[config.mk]
export PLATFORM = asap7
export DESIGN_NAME = dual_port_ram_param
export DESIGN_NICKNAME = d
export VERILOG_FILES = /design/src/rtl/dual_port_ram_param.sv
export SDC_FILE = /design/constraint.sdc
export NUM_CORES = 1
export LEC_CHECK = 0
export BUFFER_PORTS_ARGS = -buffer_cell BUFx2_ASAP7_75t_R
export CORE_MARGIN = 1
export CORE_UTILIZATION = 40
export CORNER = WC
export CTS_CLUSTER_SIZE = 10
export DETAILED_ROUTE_END_ITERATION = 10
export GPL_TIMING_DRIVEN = 0
export PLACE_DENSITY_LB_ADDON = 0.08
export SYNTH_ARGS = -nofsm -noshare
export SYNTH_HDL_FRONTEND = slang
export SYNTH_SLANG_ARGS = --single-unit
[constraint.sdc]
# times in ps, capacitances in fF
create_clock -name clk -period 515 [get_ports clk]
set_input_delay 25.75 -clock clk [delete_from_list [all_inputs] [get_ports clk]]
set_output_delay 25.75 -clock clk [all_outputs]
set_load 2 [all_outputs]
[src/rtl/dual_port_ram_param.sv]
// Simple dual-port RAM (one write port, one read port, single clock) with byte-lane
// write enables, 1- or 2-cycle read latency, selectable collision policy and a post-reset clear sweep.
module dual_port_ram_param #(
   parameter int DATA_W     = 16,
   parameter int ADDR_W     = 4,
   parameter int RD_LAT     = 1,
   parameter int BYP_MODE   = 0,
   parameter int CLR_ON_RST = 1
) (
   input  logic                clk,
   input  logic                rst,
   input  logic                wr_en,
   input  logic [ADDR_W-1:0]   wr_addr,
   input  logic [DATA_W-1:0]   din,
   input  logic [DATA_W/8-1:0] wr_be,
   input  logic                rd_en,
   input  logic [ADDR_W-1:0]   rd_addr,
   output logic [DATA_W-1:0]   dout,
   output logic                dout_vld,
   output logic                coll,
   output logic                busy
);

   localparam int DEPTH = 2 ** ADDR_W;
   localparam int LANES = DATA_W / 8;

   typedef enum logic {CLEAR, RUN} state_t;
   localparam state_t RST_STATE = (CLR_ON_RST != 0) ? CLEAR : RUN;

   state_t              state_q, state_d;
   logic [ADDR_W-1:0]   clr_cnt_q, clr_cnt_d;
   logic [DATA_W-1:0]   mem [DEPTH];

   logic                clr_we, wr_go, rd_go, hit;
   logic [DATA_W-1:0]   be_mask, rd_old, rd_word;

   // Sweep control: one word zeroed per edge; the edge that clears the last word enters RUN.
   // NOTE: every always_comb output gets a default first, so no path can infer a latch.
   always_comb begin
      state_d   = state_q;
      clr_cnt_d = clr_cnt_q;
      if (state_q == CLEAR) begin
         clr_cnt_d = clr_cnt_q + ADDR_W'(1);
         if (clr_cnt_q == ADDR_W'(DEPTH - 1)) state_d = RUN;
      end
   end

   // NOTE: state is updated with non-blocking assignments so every flop samples pre-edge values.
   always_ff @(posedge clk or posedge rst) begin
      if (rst) begin
         state_q   <= RST_STATE;
         clr_cnt_q <= '0;
      end else begin
         state_q   <= state_d;
         clr_cnt_q <= clr_cnt_d;
      end
   end

   always_comb begin
      clr_we  = (state_q == CLEAR) && !rst;
      wr_go   = (state_q == RUN) && wr_en && !rst;
      rd_go   = (state_q == RUN) && rd_en && !rst;
      hit     = wr_go && rd_go && (wr_addr == rd_addr);
      be_mask = '0;
      for (int i = 0; i < LANES; i++) be_mask[8*i +: 8] = {8{wr_be[i]}};
      rd_old  = mem[rd_addr];
      rd_word = rd_old;
      if (BYP_MODE != 0 && hit) rd_word = (rd_old & ~be_mask) | (din & be_mask);
   end

   // NOTE: the array has no reset so it maps onto block RAM; zeroing is done by the sweep instead.
   always_ff @(posedge clk) begin
      if (clr_we) begin
         mem[clr_cnt_q] <= '0;
      end else if (wr_go) begin
         for (int i = 0; i < LANES; i++)
            if (wr_be[i]) mem[wr_addr][8*i +: 8] <= din[8*i +: 8];
      end
   end

   // Source feeding the output register: the raw read (RD_LAT=1) or one extra stage (RD_LAT=2).
   logic              src_vld, src_coll;
   logic [DATA_W-1:0] src_data;

   generate
      if (RD_LAT == 2) begin : g_lat2
         logic              s1_vld_q, s1_vld_d, s1_coll_q, s1_coll_d;
         logic [DATA_W-1:0] s1_data_q, s1_data_d;

         always_comb begin
            s1_vld_d  = rd_go;
            s1_coll_d = hit;
            s1_data_d = s1_data_q;
            if (rd_go) s1_data_d = rd_word;
         end

         always_ff @(posedge clk or posedge rst) begin
            if (rst) begin
               s1_vld_q  <= 1'b0;
               s1_coll_q <= 1'b0;
               s1_data_q <= '0;
            end else begin
               s1_vld_q  <= s1_vld_d;
               s1_coll_q <= s1_coll_d;
               s1_data_q <= s1_data_d;
            end
         end

         assign src_vld  = s1_vld_q;
         assign src_coll = s1_coll_q;
         assign src_data = s1_data_q;
      end else begin : g_lat1
         assign src_vld  = rd_go;
         assign src_coll = hit;
         assign src_data = rd_word;
      end
   endgenerate

   logic              dout_vld_q, dout_vld_d, coll_q, coll_d;
   logic [DATA_W-1:0] dout_q, dout_d;

   always_comb begin
      dout_vld_d = src_vld;
      coll_d     = src_vld && src_coll;
      dout_d     = dout_q;
      if (src_vld) dout_d = src_data;
   end

   always_ff @(posedge clk or posedge rst) begin
      if (rst) begin
         dout_vld_q <= 1'b0;
         coll_q     <= 1'b0;
         dout_q     <= '0;
      end else begin
         dout_vld_q <= dout_vld_d;
         coll_q     <= coll_d;
         dout_q     <= dout_d;
      end
   end

   assign dout     = dout_q;
   assign dout_vld = dout_vld_q;
   assign coll     = coll_q;
   assign busy     = (state_q == CLEAR);

endmodule

# ---- Word-level counts from Yosys, hierarchy flattened
# Memory sizes are Yosys's and may differ from the RTL's. A register that Yosys moved wholly into a read port is not among the register bits.
# Index checks and enable logic that the tools add are counted.
dict set report totals {
  register_bits 7
  ramBits 256
  inputBits 30
  n_memories 1
}
# name depth word_bits read_ports rd_clocked_by_memory_dff write_ports line_no
set memory_table {}
lappend memory_table {mem 16 16 1 1 1 32} ;# logic [DATA_W-1:0] mem [DEPTH];
dict set report classes {
  add_sub_neg 1
  n_eq_ne 2
  mux 15
  n_bitwise 1
  n_reduce_logical 10
}
# op count
set op_table {}
lappend op_table {{$mux 16} 1}
lappend op_table {{$reduce_or 16->1} 1}
lappend op_table {{$mux 1} 12}
lappend op_table {{$logic_and 1x1->1} 8}
lappend op_table {{$add 4x1->4 const B} 1}
lappend op_table {{$eq 4x4->1} 1}
lappend op_table {{$eq 4x4->1 const B} 1}
lappend op_table {{$mux 4} 1}
lappend op_table {{$mux 2} 1}
lappend op_table {{$logic_not 1->1} 1}
lappend op_table {{$not 1->1} 1}

# ---- Depth between registers and ports, before layout
# Gate-level depths: netlist of run 1.
dict set report depth {
  depth_word 7
  mapped_depth 8
  ltp_nobuf 6
}

# ---- Worst setup path before layout of run 1
# No wires, ideal clock.
dict set report synth_path {
  kind {register to register}
  from {register state_q}
  to {register dout_q[0], in the netlist dout[0] (read register of mem)}
  setup_ps 33.0
  arrival_ps 423.2
  required_ps 482.0
  path_slack_ps 58.9
  path_stages_with_launch 9
  path_buffers 2
  period_less_slack_ps 456.1
  path_cell_list {DFFASRHQNx1 -> NOR2x2 -> NAND2x1 -> INVx2 -> NAND2x1 -> BUFx3 -> OR3x1 -> OA211x2 -> BUFx3}
}
dict set report synth_via {
  elab_chain_len 2
}
# item line_no
set synth_rtl {}
lappend synth_rtl {{start, declared} 30} ;# state_t state_q, state_d;
lappend synth_rtl {{start signal, assigned} 54} ;# state_q <= state_d;
lappend synth_rtl {{$logic_and 1x1->1 (2 in series)} 62} ;# rd_go = (state_q == RUN) && rd_en && !rst;
lappend synth_rtl {{end, declared} 120} ;# logic [DATA_W-1:0] dout_q, dout_d;
# Every way passes these cells.
# A chain may end at the register's enable or synchronous reset.

# ---- Worst setup path after layout of run 1
dict set report layout_path {
  from {register state_q}
  to {memory mem[3][9]}
}
dict set report layout_via {
  elab_chain_len 7
  word_cells_on_any_way 16
  cone_classes {11 x mux; 1 x bitwise; 4 x reduce/logical}
}
# item line_no
set layout_rtl {}
lappend layout_rtl {{$logic_and 1x1->1 (2 in series)} 61} ;# wr_go = (state_q == RUN) && wr_en && !rst;
lappend layout_rtl {{$mux 1} 75} ;# end else if (wr_go) begin
lappend layout_rtl {{$mux 1} 73} ;# if (clr_we) begin
lappend layout_rtl {{$mux 1 (not written as such)} 77} ;# if (wr_be[i]) mem[wr_addr][8*i +: 8] <= din[8*i +: 8];
lappend layout_rtl {{$reduce_or 16->1 (no line)} -}
lappend layout_rtl {{$mux 16 (no line), or another cell as far along} -}
lappend layout_rtl {{end, declared} 32}
# Parallel ways exist; a longest one is shown, timed or not.

==> key figures, run 1 <==
Placed design
  – DP HPWL: 4152 microns
  – Placer Congestion: 0.5869
  – PortBufs: 47

Logic synthesis
  – Synth unique cells: 40
  – Xor/xnor share of the synthesized area: 0.004825
  – Synthesized area: 199.4 sq um
  – Register bit total from synthesis: 279
  – Adder-Cell Fraction of Synth Area: 0
  – Sequential area share after synthesis: 0.4180
  – Compound-gate portion of the synthesized area: 0.2410
  – Simple-Gate Fraction of Synth Area: 0.2562
  – Main flop type after synthesis: DFFHQNx1
  – Number of synthesis warnings: 1
  – Async SR Flop Fraction: 0.08244
  – Synth Area per Inst: 0.1348 sq um
  – Synthesized netlist cell count: 1480
  – Largest family of logic cells by synthesized area: simple AND/OR/NAND/NOR gates

CTS
  – # H-tree levels: 1
  – Worst-skew pair later-pin latency: 142 ps
  – CTS Sinks: 279
  – Num CTS Buffers: 31
  – CTS Root Cell: BUFx8
  – Worst-path clk slew: 18 ps
  – Clk buf depth: 3
  – CTS tree: built

Min path
  – Hold depth: 4
  – Hold WC Path Type: primary input to flop

Floorplanning
  – Die H: 24.33 microns
  – Die ar.: 591.9 sq um
  – Number of I/O pins: 49
  – Row Count: 82
  – Floorplan core area: 493.8 sq um
  – Initial Util: 0.4039
  – Chip width: 24.33 microns

Setup path
  – Setup crit end kind: flop
  – CP cell instances: NOR2x2 -> AND3x2 -> BUFx12f -> BUFx6f -> NAND2x1 -> BUFx3 -> AND3x1 -> AOI21x1
  – Largest delay share family, worst path: simple AND/OR/NAND/NOR gates
  – Worst EP arrival: 630 ps
  – Maximum fanout along the worst path: 10
  – Critical path's slowest cell: DFFASRHQNx1
  – Peak per-stage delay on the critical path: 110 ps
  – CP Launch Type: flop
  – Critical Path Stages: 8
  – Worst r2r path cells: 8
  – Worst path bufs/invs: 3
  – CP Class: flop to flop
  – Worst EP required: 620 ps

Power
  – Cell area power density: 5762 mW/mm^2
  – Maximum vdd drop: 0.002406 V
  – Lkg Pwr: 2.651 uW
  – Total Power: 1280 uW

Finish
  – Layout area overhead: 11.35%
  – Nets: 1642
  – Antenna diode count: 0
  – Final core occ: 0.4497
  – Share of cells above drive strength 1: 0.2526

STA
  – RSZ-0062 raised after global routing: yes
  – Clock skew: 16.49 ps
  – Slew Limit Fails: 0
  – Slew @ Worst Pin: 178.5 ps
  – Period utilization: 1.019
  – Hold Fails Final Rpt: 0
  – Max transition margin: 0.4422
  – Setup TNS Final: -227.9 ps
  – Max Clock Freq: 1906 MHz
  – Fin crit period: 524.6 ps
  – Final setup violation count: 44
  – PnR worst setup slack: -9.599 ps

Run status
  – Status: finished, violations left
  – Failing checks: negative setup slack

Drt
  – Avg WL per Cell: 3.223 microns
  – TritonRoute pass-1 iters: 4
  – Routed wire length: 5759 microns
  – DR vias/cell: 8.266
  – Routed vias: 14770
  – DRC viols: 0
  – Post-route ant nets: 0
  – Drt initial violations: 233

GRT
  – Global-route wire length before repair: 8188 microns
  – Gr ovfl total: 0
  – GRT Resource Usage Total: 0.1155
  – Vias in the first global route: 12760
  – Largest net degree at the start of global routing: 33

Flow run
  – Max Cap Viol: 0
==> cell usage after synthesis (2+ instances only) <==
cell type    instances  share of area
NAND2x1            193          0.085
OR5x2                2         0.0013
DFFHQNx1           256           0.37
AO32x1              32          0.019
AND4x1               8         0.0041
BUFx3               72          0.032
AND2x2              39          0.017
BUFx6f               6         0.0044
AO33x2              14          0.010
AO221x1              2         0.0015
BUFx2               58          0.021
BUFx12f              3         0.0039
AND5x1               6         0.0035
AOI221x1             2         0.0020
OR4x1               17         0.0087
AND3x1             257           0.11
OR3x1               21         0.0092
AO22x1               2         0.0013
INVx2                4         0.0012
DFFASRHQNx1         23          0.044
NAND2x2              9         0.0066
AO21x1              18         0.0079
NOR2x1               7         0.0031
INVx1               68          0.015
OAI21x1              3         0.0018
OA211x2             55          0.032
XNOR2x2              6         0.0048
AOI21x1            282           0.16
OR2x2                4         0.0018
==> power breakdown <==
| part | internal [uW] | leakage (uW) | switching [uW] | total, uW |
|---|---|---|---|---|
| registers | 550 | 0.862 | 36.9 | 587 |
| logic | 77.9 | 1.57 | 84.4 | 164 |
| clock network | 328 | 0.220 | 201 | 528 |
| total | 955 | 2.65 | 322 | 1280 |
==> tightest hold or removal path: cells and delay by family <==
kind | cells | cell delay, ps
and+or+nand+nor | 2 | 81
AOI/OAI and AO/OA | 1 | 12
buffers and inverters | 1 | 20
==> sequential cells by signal, summed over array words and instances (netlist names) <==
name / flops
clr_cnt_q: 4
dout: 16
coll: 1
state_q: 1
dout_vld: 1
mem: 256
==> per-layer routing <==
layer / up-vias / wire length, microns / GRT usage
M1: 5411 / - / -
M2: 8460 / 2360 / 0.2802
M3: 797 / 2871 / 0.2426
M4: 104 / 397 / 0.01714
M5: 0 / 130 / 0.01912
M6: 0 / 0 / 0
M7: - / 0 / 0
==> final cells by class <==
| type | count | area (sq um) |
|---|---|---|
| fill | 2535 | 271.7 |
| multi-input combinational | 985 | 100.5 |
| sequential | 279 | 83.37 |
| buffer | 142 | 13.05 |
| clock buffer | 44 | 10.45 |
| timing repair buffer | 77 | 5.642 |
| tap | 164 | 4.782 |
| inverter | 73 | 3.281 |
| tie | 23 | 1.006 |
==> cells in the final DEF (no fill, tap or decap), drive strengths merged <==
master       n
AND2        40
AND3       258
AND4         9
AND5         6
AO21        18
AO22         2
AO221        2
AO32        32
AO33        14
AOI21      282
AOI221       2
BUF        263
DFFASRHQN   23
DFFHQN     256
INV         73
NAND2      202
NOR2         8
OA21         1
OA211       55
OAI21        3
OR2          5
OR3         21
OR4         17
OR5          2
TIEHI       23
XNOR2        6
==> cell families after synthesis <==
group	count (synthesis)
AOI/OAI and AO/OA	411
xor gates and xnor gates	6
buffers and inverters	215
DFF	279
other	1
and+or+nand+nor	568
==> stage by stage <==
step | hold WS, ps | setup slack (ps) | cells | area (sq um)
2_1_floorplan | 50.97 | 58.87 | 1502 | 200.4
3_3_place_gp | 76.35 | -27.22 | 1713 | 208.6
3_5_place_dp | 77.17 | -28.99 | 1713 | 208.6
4_1_cts | 0.07777 | -2.847 | 1784 | 221.2
5_1_grt | 0.6777 | -19.82 | 1787 | 222.1
6_report | 4.351 | -9.599 | 1787 | 222.1
==> repair_timing <==
item	4_1_cts	5_1_grt
hold endpoints to repair	116	0
setup buffers	1	3
resized for setup	6	22
hold buffers	26	0
setup endpoints to repair	146	139
cloned	0	0
==> path summary, 6_finish.rpt <==
kind | endpoint | from | slack, ps
worst max-delay path | mem[3][9] | state_q | -10
worst min-delay path | mem[14][7] | din[7] | 4
worst max register to register | mem[3][9] | state_q | -10
worst min register to register | mem[14][13] | mem[14][13] | 77
max in group asynchronous | dout[2] | rst | 436
min in group asynchronous | coll | rst | 11
No activity file was read; power rests on OpenSTA's default activity.
==> run 2: changes to the inputs <==
Settings changed: CORE_UTILIZATION 40 to 55, PLACE_DENSITY_LB_ADDON 0.08 to 0.05.
==> run 2 against run 1 <==
  * The flow still finishes with violations (negative setup slack)
  * Sequential share of layout area grew 0.62 points
  * Register-to-register slack gained 3 ps
  * Global-route usage grew 2.8 points
  * Cell count shrank 0.50%
  * First-iteration DRC count grew 54%
  * Die area shrank 25%
==> key figures, run 2 (synthesis results as in run 1) <==
Floorplanning
  – Die H: 21.04 microns (-14%)
  – Row Count: 70 (-15%)
  – Die ar.: 442.8 sq um (-25%)
  – Initial Util: 0.5552 (+0.1512)
  – Number of I/O pins: 49 (unchanged)
  – Chip width: 21.04 microns (-14%)
  – Floorplan core area: 359.3 sq um (-27%)

CTS
  – Worst-path clk slew: 22 ps (+4 ps)
  – CTS Root Cell: BUFx4
  – # H-tree levels: 2 (+1)
  – CTS tree: built
  – Worst-skew pair later-pin latency: 142 ps (about the same)
  – CTS Sinks: 279 (unchanged)
  – Num CTS Buffers: 36 (+16%)
  – Clk buf depth: 3 (unchanged)

Drt
  – Routed wire length: 5251 microns (-8.8%)
  – Avg WL per Cell: 2.953 microns (-8.4%)
  – DR vias/cell: 8.328 (+0.74%)
  – TritonRoute pass-1 iters: 4 (unchanged)
  – Routed vias: 14810 (+0.24%)
  – DRC viols: 0 (unchanged)
  – Drt initial violations: 359 (+54%)
  – Post-route ant nets: 0 (unchanged)

STA
  – Period utilization: 1.013 (-0.006127)
  – Worst hold slack: 8.576 ps (+4.225 ps)
  – Hold Fails Final Rpt: 0 (unchanged)
  – Slew @ Worst Pin: 163.4 ps (-15.09 ps)
  – Slew Limit Fails: 0 (unchanged)
  – Fin crit period: 521.4 ps (-3.155 ps)
  – Final setup violation count: 31 (-30%)
  – Clock skew: 9.254 ps (-7.241 ps)
  – PnR worst setup slack: -6.443 ps (+3.155 ps)
  – Max transition margin: 0.4893 (+0.04714)
  – Max Clock Freq: 1918 MHz (+0.60%)
  – RSZ-0062 raised after global routing: yes

Power
  – Lkg Pwr: 2.555 uW (-3.6%)
  – Maximum vdd drop: 0.001669 V (-31%)
  – Cell area power density: 5274 mW/mm^2 (-8.5%)

GRT
  – Gr ovfl total: 0 (unchanged)
  – Global-route wire length before repair: 7649 microns (-6.6%)
  – Vias in the first global route: 12890 (+0.98%)
  – Largest net degree at the start of global routing: 33 (unchanged)
  – GRT Resource Usage Total: 0.1436 (+0.02803)

Setup path
  – CP Launch Type: flop
  – CP Class: flop to flop
  – Maximum fanout along the worst path: 10 (unchanged)
  – Worst EP required: 629 ps (+8 ps)
  – Setup crit end kind: flop
  – Worst EP arrival: 635 ps (+5 ps)

Finish
  – Max FFs per register: 256 (unchanged)
  – Commonest non-fill, non-tap cell in the layout: AOI21x1
  – Nets: 1646 (+0.24%)
  – Register name with the most flops: mem
  – Reg area: 83.37 sq um (unchanged)
  – Commonest non-fill, non-tap cells in the layout: AOI21x1 (282), AND3x1 (257), DFFHQNx1 (256)
  – Antenna diode count: 0 (unchanged)
  – Layout area overhead: 9.540%
  – Share of cells above drive strength 1: 0.2558 (+0.003181)
  – Multi-input gate area: 100.2 sq um (-0.30%)
  – Fillers: 2009 (-21%)
  – Final std cells w/o fill: 1778 (-0.50%)

Min path
  – Hold WC Path Type: primary input to async pin

Placed design
  – Dpl cells: 1689 (-1.4%)
  – DP HPWL: 3827 microns (-7.8%)
  – Placer Congestion: 0.5942 (+1.2%)
  – PortBufs: 47 (unchanged)

Run status
  – Failing checks: negative setup slack
  – Status: finished, violations left

Flow run
  – Max Cap Viol: 0 (unchanged)
[run 2: path summary, 6_finish.rpt]
path | from | to | slack [ps] | depth (start not counted)
min in group clk | din[7] | mem[10][7] | 12 | 5
hold / removal | rst | dout[15] | 9 | 5
hold reg to reg | mem[10][13] | mem[10][13] | 77 | 1
max in group asynchronous | rst | dout[1] | 449 | 5
setup reg to reg | state_q | mem[3][13] | -6 | 8
setup / recovery | state_q | mem[3][13] | -6 | 8
[run 2: per-layer routing]
layer | wire, microns | vias up | GRT usage
M7 | 0 | - | 0
M6 | 0 | 0 | 0
M5 | 120 | 0 | 0.03017
M4 | 524 | 113 | 0.02727
M3 | 2685 | 957 | 0.3081
M2 | 1921 | 8307 | 0.3291
M1 | - | 5430 | -
[run 2: cell type report]
cell class,count,share of cell area
Tie cell,23,0.004605
Sequential cell,279,0.3816
Timing Repair Buffer,76,0.02536
Clock buffer,59,0.03751
Clock inverter,1,0.0003337
Multi-Input combinational cell,985,0.4586
Inverter,73,0.01502
Buffer,142,0.05833
Tap cell,140,0.01869
[run 2: worst max-delay path, cell delays in order, from the launching register on]
cell         delay [ps]
DFFASRHQNx1         112
NOR2x2               42
AND3x2               68
BUFx12f              39
BUFx6f               40
NAND2x1              57
BUFx3                65
AND3x1               36
AOI21x1              18
[run 2: metrics by stage]
stage	setup WS (ps)	setup TNS (ps)	area (sq um)	utilization	total power, uW
2_1_floorplan	58.87	0	200.4	-	718.2
3_3_place_gp	-19.43	-793.3	207.9	0.5787	753.9
3_5_place_dp	-15.71	-597.0	207.9	0.5787	756.0
4_1_cts	4.410	0	218.1	0.6072	1150
5_1_grt	-11.20	-418.7	218.5	0.6081	1181
6_report	-6.443	-87.29	218.5	0.6081	1152
[run 2: what timing repair did]
item	4_1_cts	5_1_grt
endpoints found under the hold margin	122	7
gates resized for setup	0	9
setup buffers	1	0
hold buffers	26	2
endpoints found under the setup margin	90	113
[run 2: power breakdown]
part	total, uW	leakage [uW]	switching (uW)	internal, uW
registers	585	0.862	37.2	547
logic	162	1.55	82.7	77.8
clock network	405	0.147	179	226
total	1150	2.55	299	851
==> run 3: changes to the inputs <==
Settings changed: CAP_MARGIN set to 20, GPL_TIMING_DRIVEN 0 to 1.
==> run 3 against run 2 <==
  * The flow now finishes without violations
  * Power about the same
  * Register-to-register slack improved by 13 ps
  * Clock skew increased by 0.90 ps
  * Global-route usage decreased by 2.5 points
  * Cell count decreased by 4.7%
  * Sequential share of layout area increased by 1.3 points
  * Sequential power about the same
  * Maximum frequency increased by 2.5%
  * Critical endpoint is now mem[5][7]
  * Largest cell class unchanged
==> key figures, run 3 (synthesis results as in run 1) <==
Setup path
  – CP cell instances: BUFx3 -> AO21x1 -> AND4x1 -> AO32x2 -> NAND2x1 -> AOI21x1
  – Largest delay share family, worst path: compound AO/OA/AOI/OAI gates
  – Peak per-stage delay on the critical path: 117 ps (+5 ps)
  – Critical path's slowest cell: DFFASRHQNx1
  – Worst EP required: 641 ps (+12 ps)
  – CP Class: flop to flop
  – CP Launch Type: flop
  – Worst path bufs/invs: 1 (-2)
  – Setup crit end kind: flop
  – Maximum fanout along the worst path: 22 (+12)
  – Worst EP arrival: 634 ps (about the same)

STA
  – Slew @ Worst Pin: 224.9 ps (+61.45 ps)
  – Clock skew: 10.16 ps (+0.9015 ps)
  – Fin crit period: 508.5 ps (-12.95 ps)
  – Worst hold slack: 10.96 ps (+2.389 ps)
  – PnR worst setup slack: 6.505 ps (+12.95 ps)
  – RSZ-0062 raised after global routing: yes
  – Max Clock Freq: 1967 MHz (+2.5%)
  – Max transition margin: 0.2973 (-0.1920)
  – Slew Limit Fails: 0 (unchanged)
  – Hold Fails Final Rpt: 0 (unchanged)
  – Period utilization: 0.9874 (-0.02514)
  – Final setup violation count: 0 (-100%)

Power
  – Total Power: 1152 uW (about the same)
  – Cell area power density: 5448 mW/mm^2 (+3.3%)
  – Maximum vdd drop: 0.001707 V (+2.3%)
  – Lkg Pwr: 2.385 uW (-6.6%)

Finish
  – Max FFs per register: 256 (unchanged)
  – Antenna diode count: 0 (unchanged)
  – Layout area overhead: 6.002%
  – Commonest non-fill, non-tap cell in the layout: AOI21x1
  – Fillers: 1887 (-6.1%)
  – Register name with the most flops: mem
  – Final std cells w/o fill: 1694 (-4.7%)
  – Commonest non-fill, non-tap cells in the layout: AOI21x1 (282), AND3x1 (257), DFFHQNx1 (256)
  – Nets: 1558 (-5.3%)
  – Share of cells above drive strength 1: 0.2233 (-0.03251)

GRT
  – Gr ovfl total: 0 (unchanged)
  – GRT Resource Usage Total: 0.1185 (-0.02508)
  – Vias in the first global route: 12200 (-5.4%)
  – Global-route wire length before repair: 6625 microns (-13%)
  – Largest net degree at the start of global routing: 57 (+73%)

Floorplanning
  – Floorplan core area: 359.3 sq um (unchanged)
  – Number of I/O pins: 49 (unchanged)
  – Row Count: 70 (unchanged)
  – Initial Util: 0.5552 (unchanged)
  – Chip width: 21.04 microns (unchanged)
  – Die ar.: 442.8 sq um (unchanged)
  – Die H: 21.04 microns (unchanged)

Min path
  – Hold WC Path Type: primary input to flop

Placed design
  – PortBufs: 48 (+2.1%)
  – Placer Congestion: 0.5683 (-4.4%)
  – DP Worst Slack: 20.84 ps (+36.55 ps)
  – DP HPWL: 2936 microns (-23%)
  – Dpl cells: 1615 (-4.4%)

Run status
  – Status: finished, final reports clean

Drt
  – Routed wire length: 4311 microns (-18%)
  – Drt initial violations: 298 (-17%)
  – TritonRoute pass-1 iters: 4 (unchanged)
  – DR vias/cell: 8.025 (-3.6%)
  – Routed vias: 13600 (-8.2%)
  – Post-route ant nets: 0 (unchanged)
  – Avg WL per Cell: 2.545 microns (-14%)
  – DRC viols: 0 (unchanged)

Flow run
  – Max Cap Viol: 0 (unchanged)

CTS
  – CTS tree: built
  – # H-tree levels: 2 (unchanged)
  – Setup bufs post-CTS: 0 (-1)
  – Worst-path clk slew: 22 ps (about the same)
  – Num CTS Buffers: 37 (+2.8%)
  – Clk buf depth: 3 (unchanged)
  – CTS Sinks: 279 (unchanged)
  – CTS Root Cell: BUFx4
  – Worst-skew pair later-pin latency: 140 ps (-3 ps)
-- run 3: timing repair --
action                                  4_1_cts  5_1_grt
hold buffers                                 14        0
gates resized for setup                       0        0
endpoints found under the setup margin        0       20
hold endpoints to repair                     12        0
-- run 3: cell type report --
class                           instances  area (sq um)  share of cell area
Clock buffer                           63         8.748             0.04138
Clock inverter                          2        0.1895           0.0008966
Inverter                               73         3.339             0.01579
Multi-Input combinational cell        985         100.3              0.4744
Sequential cell                       279         83.37              0.3943
Tap cell                              140         4.082             0.01931
Tie cell                               23         1.006            0.004759
Timing Repair Buffer                  129         10.38             0.04910
-- run 3: worst register-to-register path: cells and delay by family (launching register included) --
family	cells	stage delay [ps]
buffers and inverters	1	57
AND/OR/NAND/NOR	2	147
AO/OA/AOI/OAI	3	175
flip-flops	1	117
-- run 3: routing by layer --
metal | GRT usage | routed length, microns
M2 | 0.2794 | 1665
M3 | 0.2509 | 2209
M4 | 0.02059 | 341
M5 | 0.02293 | 95
M6 | 0 | 0
M7 | 0 | 0
-- run 3: worst paths after layout --
check / end / slack, ps / from / cells after the start
worst max-delay path: mem[5][7] / 7 / state_q / 6
worst min-delay path: dout[9] / 11 / rd_addr[3] / 5
worst max register to register: mem[5][7] / 7 / state_q / 6
worst min register to register: mem[6][9] / 77 / mem[6][9] / 1
max in group asynchronous: dout[11] / 415 / rst / 5
min in group asynchronous: state_q / 26 / rst / 5
-- run 3: through the flow --
| stage | util | setup TNS, ps | cell area (sq um) |
|---|---|---|---|
| global placement | 0.5608 | 0 | 201.5 |
| global route | 0.5885 | -24.75 | 211.4 |
| floorplan | - | 0 | 200.4 |
| CTS | 0.5885 | 0 | 211.4 |
| detailed placement | 0.5608 | 0 | 201.5 |
| finish | 0.5885 | 0 | 211.4 |
-- run 3: where the power goes --
group / switching (uW) / leakage (uW) / internal [uW]
Sequential: 37.0 / 0.862 / 547
Clock: 182 / 0.159 / 242
Combinational: 74.1 / 1.36 / 68.0
Total: 293 / 2.39 / 857
